==> config.mk <==
export PLATFORM = ihp-sg13g2
export DESIGN_NAME = mem_access_stage
export DESIGN_NICKNAME = d
export VERILOG_FILES = /design/src/rtl/mem_access_stage_pkg.sv /design/src/rtl/mem_timeout_counter.sv /design/src/rtl/mem_access_stage.sv
export SDC_FILE = /design/constraint.sdc
export NUM_CORES = 1
export LEC_CHECK = 0
export ABC_AREA = 1
export BUFFER_PORTS_ARGS = -buffer_cell sg13g2_buf_1
export CAP_MARGIN = 25
export CELL_PAD_IN_SITES_DETAIL_PLACEMENT = 0
export CELL_PAD_IN_SITES_GLOBAL_PLACEMENT = 1
export CORE_UTILIZATION = 40
export CTS_CLUSTER_DIAMETER = 30
export DETAILED_ROUTE_END_ITERATION = 16
export PLACE_DENSITY_LB_ADDON = 0.1
export SYNTH_ARGS = -nofsm -noshare
export SYNTH_HDL_FRONTEND = slang
export SYNTH_SLANG_ARGS = --single-unit
==> constraint.sdc <==
create_clock -name CLOCK -period 1.2 [get_ports CLOCK]
set_clock_uncertainty 0.05 [all_clocks]
set_input_delay 0 -clock CLOCK [delete_from_list [all_inputs] [get_ports CLOCK]]
set_output_delay 0 -clock CLOCK [all_outputs]
set_load 0.01 [all_outputs]
==> src/rtl/mem_access_stage_pkg.sv <==
// Shared definitions for the LEGv8 MEM stage: widths, FSM state encoding and
// the doubleword alignment helper.
package mem_access_stage_pkg;

    localparam int DATA_W = 64;

    localparam logic [DATA_W-1:0] ALIGN_MASK = {{(DATA_W-3){1'b1}}, 3'b000};

    typedef enum logic [1:0] {
        S_IDLE = 2'd0,
        S_REQ  = 2'd1,
        S_DONE = 2'd2
    } state_t;

    function automatic logic is_misaligned(input logic [DATA_W-1:0] addr);
        return ((addr & ~ALIGN_MASK) != {DATA_W{1'b0}});
    endfunction

endpackage

==> src/rtl/mem_timeout_counter.sv <==
// Counts cycles spent waiting for a memory ack; expired is high once the
// count reaches TIMEOUT-1, and the counter saturates there.
module mem_timeout_counter #(
    parameter int TIMEOUT = 16
) (
    input  logic clk,
    input  logic rst_n,
    input  logic clear,
    input  logic enable,
    output logic expired
);

    localparam int CNT_W = $clog2(TIMEOUT);
    localparam logic [CNT_W-1:0] LAST = CNT_W'(TIMEOUT - 1);

    logic [CNT_W-1:0] count_r;

    // Wait-cycle counter, cleared whenever no request is outstanding
    always_ff @(posedge clk or negedge rst_n) begin
        if (!rst_n) begin
            count_r <= {CNT_W{1'b0}};
        end else if (clear) begin
            count_r <= {CNT_W{1'b0}};
        end else if (enable && (count_r != LAST)) begin
            count_r <= count_r + CNT_W'(1);
        end else begin
            count_r <= count_r;
        end
    end

    assign expired = (count_r == LAST);

endmodule

==> src/rtl/mem_access_stage.sv <==
// LEGv8 MEM stage: runs loads/stores over a req/ack data-memory handshake,
// stalls upstream while an access is outstanding and faults bad accesses.
module mem_access_stage
    import mem_access_stage_pkg::*;
#(
    parameter int TIMEOUT = 16
) (
    input  logic              CLOCK,
    input  logic              RESET_N,
    input  logic              valid_in,
    input  logic [DATA_W-1:0] aluResult_in,
    input  logic [DATA_W-1:0] storeData_in,
    input  logic [4:0]        writeReg_in,
    input  logic              regWrite_in,
    input  logic              memToReg_in,
    input  logic              memRead_in,
    input  logic              memWrite_in,
    output logic              stall_out,
    output logic [DATA_W-1:0] memAddress_out,
    output logic [DATA_W-1:0] memData_out,
    output logic [4:0]        writeReg_out,
    output logic              regWrite_out,
    output logic              memToReg_out,
    output logic              mem_fault,
    output logic              dmem_req,
    output logic              dmem_we,
    output logic [DATA_W-1:0] dmem_addr,
    output logic [DATA_W-1:0] dmem_wdata,
    input  logic              dmem_ack,
    input  logic [DATA_W-1:0] dmem_rdata
);

    state_t            state_r;
    logic [DATA_W-1:0] addr_r;
    logic [DATA_W-1:0] rdata_r;
    logic [4:0]        wreg_r;
    logic              regwrite_r;
    logic              memtoreg_r;
    logic              fault_r;
    logic              memop_s;
    logic              misal_s;
    logic              expired_s;

    assign memop_s = valid_in & (memRead_in | memWrite_in);
    assign misal_s = is_misaligned(aluResult_in);

    mem_timeout_counter #(
        .TIMEOUT (TIMEOUT)
    ) u_timeout (
        .clk     (CLOCK),
        .rst_n   (RESET_N),
        .clear   (state_r != S_REQ),
        .enable  ((state_r == S_REQ) && !dmem_ack),
        .expired (expired_s)
    );

    // Access FSM with registered bus signals, latches and fault pulse
    always_ff @(posedge CLOCK or negedge RESET_N) begin
        if (!RESET_N) begin
            state_r    <= S_IDLE;
            dmem_req   <= 1'b0;
            dmem_we    <= 1'b0;
            dmem_addr  <= {DATA_W{1'b0}};
            dmem_wdata <= {DATA_W{1'b0}};
            addr_r     <= {DATA_W{1'b0}};
            rdata_r    <= {DATA_W{1'b0}};
            wreg_r     <= 5'd0;
            regwrite_r <= 1'b0;
            memtoreg_r <= 1'b0;
            fault_r    <= 1'b0;
        end else begin
            case (state_r)
                S_IDLE: begin
                    fault_r <= 1'b0;
                    if (memop_s) begin
                        addr_r     <= aluResult_in;
                        rdata_r    <= {DATA_W{1'b0}};
                        wreg_r     <= writeReg_in;
                        regwrite_r <= regWrite_in;
                        memtoreg_r <= memToReg_in;
                        if (misal_s) begin
                            fault_r <= 1'b1;
                            state_r <= S_DONE;
                        end else begin
                            dmem_req   <= 1'b1;
                            dmem_we    <= memWrite_in;
                            dmem_addr  <= aluResult_in & ALIGN_MASK;
                            dmem_wdata <= storeData_in;
                            state_r    <= S_REQ;
                        end
                    end
                end
                S_REQ: begin
                    // An ack in the timeout cycle still completes normally
                    if (dmem_ack) begin
                        rdata_r  <= dmem_we ? {DATA_W{1'b0}} : dmem_rdata;
                        dmem_req <= 1'b0;
                        state_r  <= S_DONE;
                    end else if (expired_s) begin
                        dmem_req <= 1'b0;
                        fault_r  <= 1'b1;
                        state_r  <= S_DONE;
                    end
                end
                S_DONE: begin
                    fault_r <= 1'b0;
                    state_r <= S_IDLE;
                end
                default: begin
                    dmem_req <= 1'b0;
                    fault_r  <= 1'b0;
                    state_r  <= S_IDLE;
                end
            endcase
        end
    end

    assign mem_fault = fault_r;

    // MEM/WB-facing outputs: passthrough, bubble or latched completion
    always_comb begin
        stall_out      = 1'b1;
        memAddress_out = addr_r;
        memData_out    = {DATA_W{1'b0}};
        writeReg_out   = wreg_r;
        regWrite_out   = 1'b0;
        memToReg_out   = 1'b0;
        case (state_r)
            S_IDLE: begin
                memAddress_out = aluResult_in;
                writeReg_out   = writeReg_in;
                if (memop_s) begin
                    stall_out = 1'b1;
                end else begin
                    stall_out    = 1'b0;
                    regWrite_out = regWrite_in & valid_in;
                    memToReg_out = memToReg_in;
                end
            end
            S_REQ: begin
                stall_out = 1'b1;
            end
            S_DONE: begin
                stall_out = 1'b0;
                if (fault_r) begin
                    regWrite_out = 1'b0;
                    memToReg_out = 1'b0;
                end else begin
                    regWrite_out = regwrite_r;
                    memToReg_out = memtoreg_r;
                    memData_out  = rdata_r;
                end
            end
            default: begin
                stall_out = 1'b1;
            end
        endcase
    end

endmodule

==> results.sh <==
export IMPL_cts_tree="built"
export IMPL_dr_wl_metal3_um=27950
export IMPL_ant_nets=0
export IMPL_die_h_um=268.2
export IMPL_ys_warn_count=1
export IMPL_wl_metal4_um=1160
export IMPL_clkTransAtPathRegs_ps=20
export IMPL_grt_usage_pct=10.91
export IMPL_area_growth_pct=80.11
export IMPL_dieWidth_um=268.2
export IMPL_cp_arrival_ps=1300
export IMPL_place_congestion=0.5937
export IMPL_fill_cells=2147
export IMPL_ir_drop_uv=37650
export IMPL_rows=61
export IMPL_wl_um=63130
export IMPL_cts_sinks=269
export IMPL_hold_class="in2reg"
export IMPL_nets=2353
export IMPL_post_place_ws_ps=-111.5
export IMPL_route_vias_total=11786
export IMPL_taps=0
export IMPL_start_util_pct=40.54
export IMPL_cts_root_buf="buf_8"
export IMPL_timing_final_ws_setup_ps=-147.3
export IMPL_wl_per_cell_um=28.42
export IMPL_max_freq_ghz=0.7422
export IMPL_antenna_cells=0
export IMPL_violations="max-fanout violations, negative setup slack"
export IMPL_avgSynthCellArea_um2=18.09
export IMPL_slew_viol_final=0
export IMPL_required_ps=1150
export IMPL_layout_drive_gt1_share_pct=25.03
export IMPL_metal2_length_um=34020
export IMPL_grt_pass1_vias=12339
export IMPL_critPathLaunchType="flip-flop"
export IMPL_critPathMaxFanout=6
export IMPL_cap_violations=0
export IMPL_grt_start_max_net_pins=17
export IMPL_setup_violations=164
export IMPL_dp_hpwl_um=44570
export IMPL_synthCells=1203
export IMPL_clk_latency_ps=400
export IMPL_period_share_pct=112.3
export IMPL_max_slew_margin_rel_pct=90.49
export IMPL_cts_path_max_buffers=3
export IMPL_ioPinCount=472
export IMPL_remaining_drc_errors=0
export IMPL_status="finished with violations"
export IMPL_yosysSeqAreaShare_pct=60.56
export IMPL_routed_via_density=5.307
export IMPL_synthFlopType="dfrbpq_1"
export IMPL_numPortBuffers=468
export IMPL_finalHoldViolations=0
export IMPL_timing_setup_tns_ps=-10700
export IMPL_rsz0062_at_grt="true"
export IMPL_antenna_found_initial=0
export IMPL_totalPowerFinal_w=0.04896
export IMPL_grt_pass1_wl_um=91150
export IMPL_whs_ps=83.57
export IMPL_cts_buffers=99
export IMPL_drt_first_pass_iters=4
export IMPL_drt_initial_drc_count=548
export IMPL_synth_seq_cells=269
export IMPL_p_per_area_nw_per_um2=1249
export IMPL_grt_ovfl_total=0
export IMPL_h_tree_depth=4
export IMPL_die_area_um2=71950
export IMPL_p_leak_nw=1403
export IMPL_core_um2=53680
export IMPL_end_kind="output pin"
export IMPL_timing_worst_slew_pin_value_ps=238.6
export IMPL_worstSetupPathType="reg2out"
export IMPL_syn_area_um2=21760
export IMPL_ys_types=24
export IMPL_drv_fanout=1
export IMPL_post_route_min_period_ps=1347
registers in the layout, indices dropped and copies added (netlist names):
name / flops
addr_r: 64
dmem_addr: 61
dmem_req: 1
dmem_wdata: 64
dmem_we: 1
mem_fault: 1
memtoreg_r: 1
rdata_r: 64
regwrite_r: 1
state_r: 2
u_timeout.count_r: 4
wreg_r: 5
where the power goes:
part	internal, W	switching [W]
Sequential	0.0167	0.00119
Clock	0.0144	0.00478
Combinational	0.00657	0.00532
Total	0.0377	0.0113
cells in the final DEF (no fill, tap or decap):
master,count
nand4_1,1
dfrbpq_2,2
nand3_1,68
dlygate4sd3_1,204
buf_16,186
nor2b_1,2
inv_4,13
buf_8,67
nor2_2,60
inv_1,160
mux2_1,65
o21ai_1,266
nand2_2,14
tielo,3
buf_2,174
buf_4,16
a21oi_2,1
nor3_1,1
dfrbpq_1,267
nand2b_2,1
nor2_1,18
inv_2,21
nand2_1,201
nor2b_2,1
buf_1,403
a22oi_1,1
a21oi_1,5
logic make-up after synthesis:
group                  after synthesis  synth area share (%)
flip-flops                         269                 60.56
other                                1               0.03335
buffers and inverters              228                 9.647
AND/OR/NAND/NOR                    367                 12.95
AO/OA/AOI/OAI                      273                 11.39
multiplexers                        65                 5.420
layer usage:
metal   part of all wire [%]  GRT usage [%]  up-vias
Metal2                    54          26.77     5507
Metal5                     0              0        -
Metal4                   1.8         0.1374        0
Metal1                     -              -     6096
Metal3                    44          17.66      183
cells in the mapped netlist (2+ instances only):
library cell | count | share of area, %
nor2b_1 | 2 | 0.083
buf_8 | 34 | 3.7
inv_1 | 139 | 3.5
o21ai_1 | 266 | 11
nand2_2 | 3 | 0.15
buf_4 | 9 | 0.60
nand2_1 | 212 | 7.1
nand3_1 | 68 | 2.8
buf_2 | 17 | 0.71
buf_1 | 24 | 0.80
nor2_1 | 77 | 2.6
dfrbpq_1 | 269 | 61
a21oi_1 | 6 | 0.25
mux2_1 | 65 | 5.4
inv_4 | 2 | 0.10
inv_2 | 2 | 0.067
worst paths after layout:
path                                start         endpoint  slack, ps  cells past startpoint
max in group asynchronous         RESET_N      rdata_r[48]        440                      5
min reg2reg                    addr_r[38]       addr_r[38]        230                      2
min in group asynchronous         RESET_N    dmem_wdata[4]        180                      2
max reg2reg                    state_r[1]      rdata_r[14]        -30                     11
min                        dmem_rdata[60]      rdata_r[60]         80                      4
max                            state_r[1]  memData_out[33]       -150                      9
what timing repair did:
| action | CTS | global route |
|---|---|---|
| setup buffers | 22 | 33 |
| hold buffers | 204 | 0 |
| cloned | 0 | 0 |
| endpoints found under the setup margin | 169 | 296 |
| gates resized for setup | 315 | 229 |
| pin swaps | 14 | 32 |
| endpoints found under the hold margin | 276 | 0 |
critical path, cell delays in order, from the launching register on:
cell and delay [ps]:
dfrbpq_2 180, inv_2 30, buf_2 80, nor2_2 90
nand2_2 70, buf_8 110, buf_16 90, buf_16 80
nor2_2 60, buf_2 100
cell type report:
class | instances | area [µm²] | share of cell area [%]
Tie cell | 3 | 21.77 | 0.05555
Inverter | 143 | 792.9 | 2.023
Clock inverter | 51 | 372.0 | 0.9490
Clock buffer | 123 | 5340 | 13.62
Multi-Input combinational cell | 705 | 6740 | 17.20
Sequential cell | 269 | 13180 | 33.63
Timing Repair Buffer | 927 | 12740 | 32.52
stage by stage:
stage	instance area (µm²)	std cells	utilization, %
6_report	39190	2221	73.01
5_1_grt	39190	2221	73.01
4_1_cts	36720	2191	68.40
3_5_place_dp	25890	1791	48.23
3_3_place_gp	25870	1789	48.20
2_1_floorplan	21770	1205	-
Power figures use the tool's default switching activity.
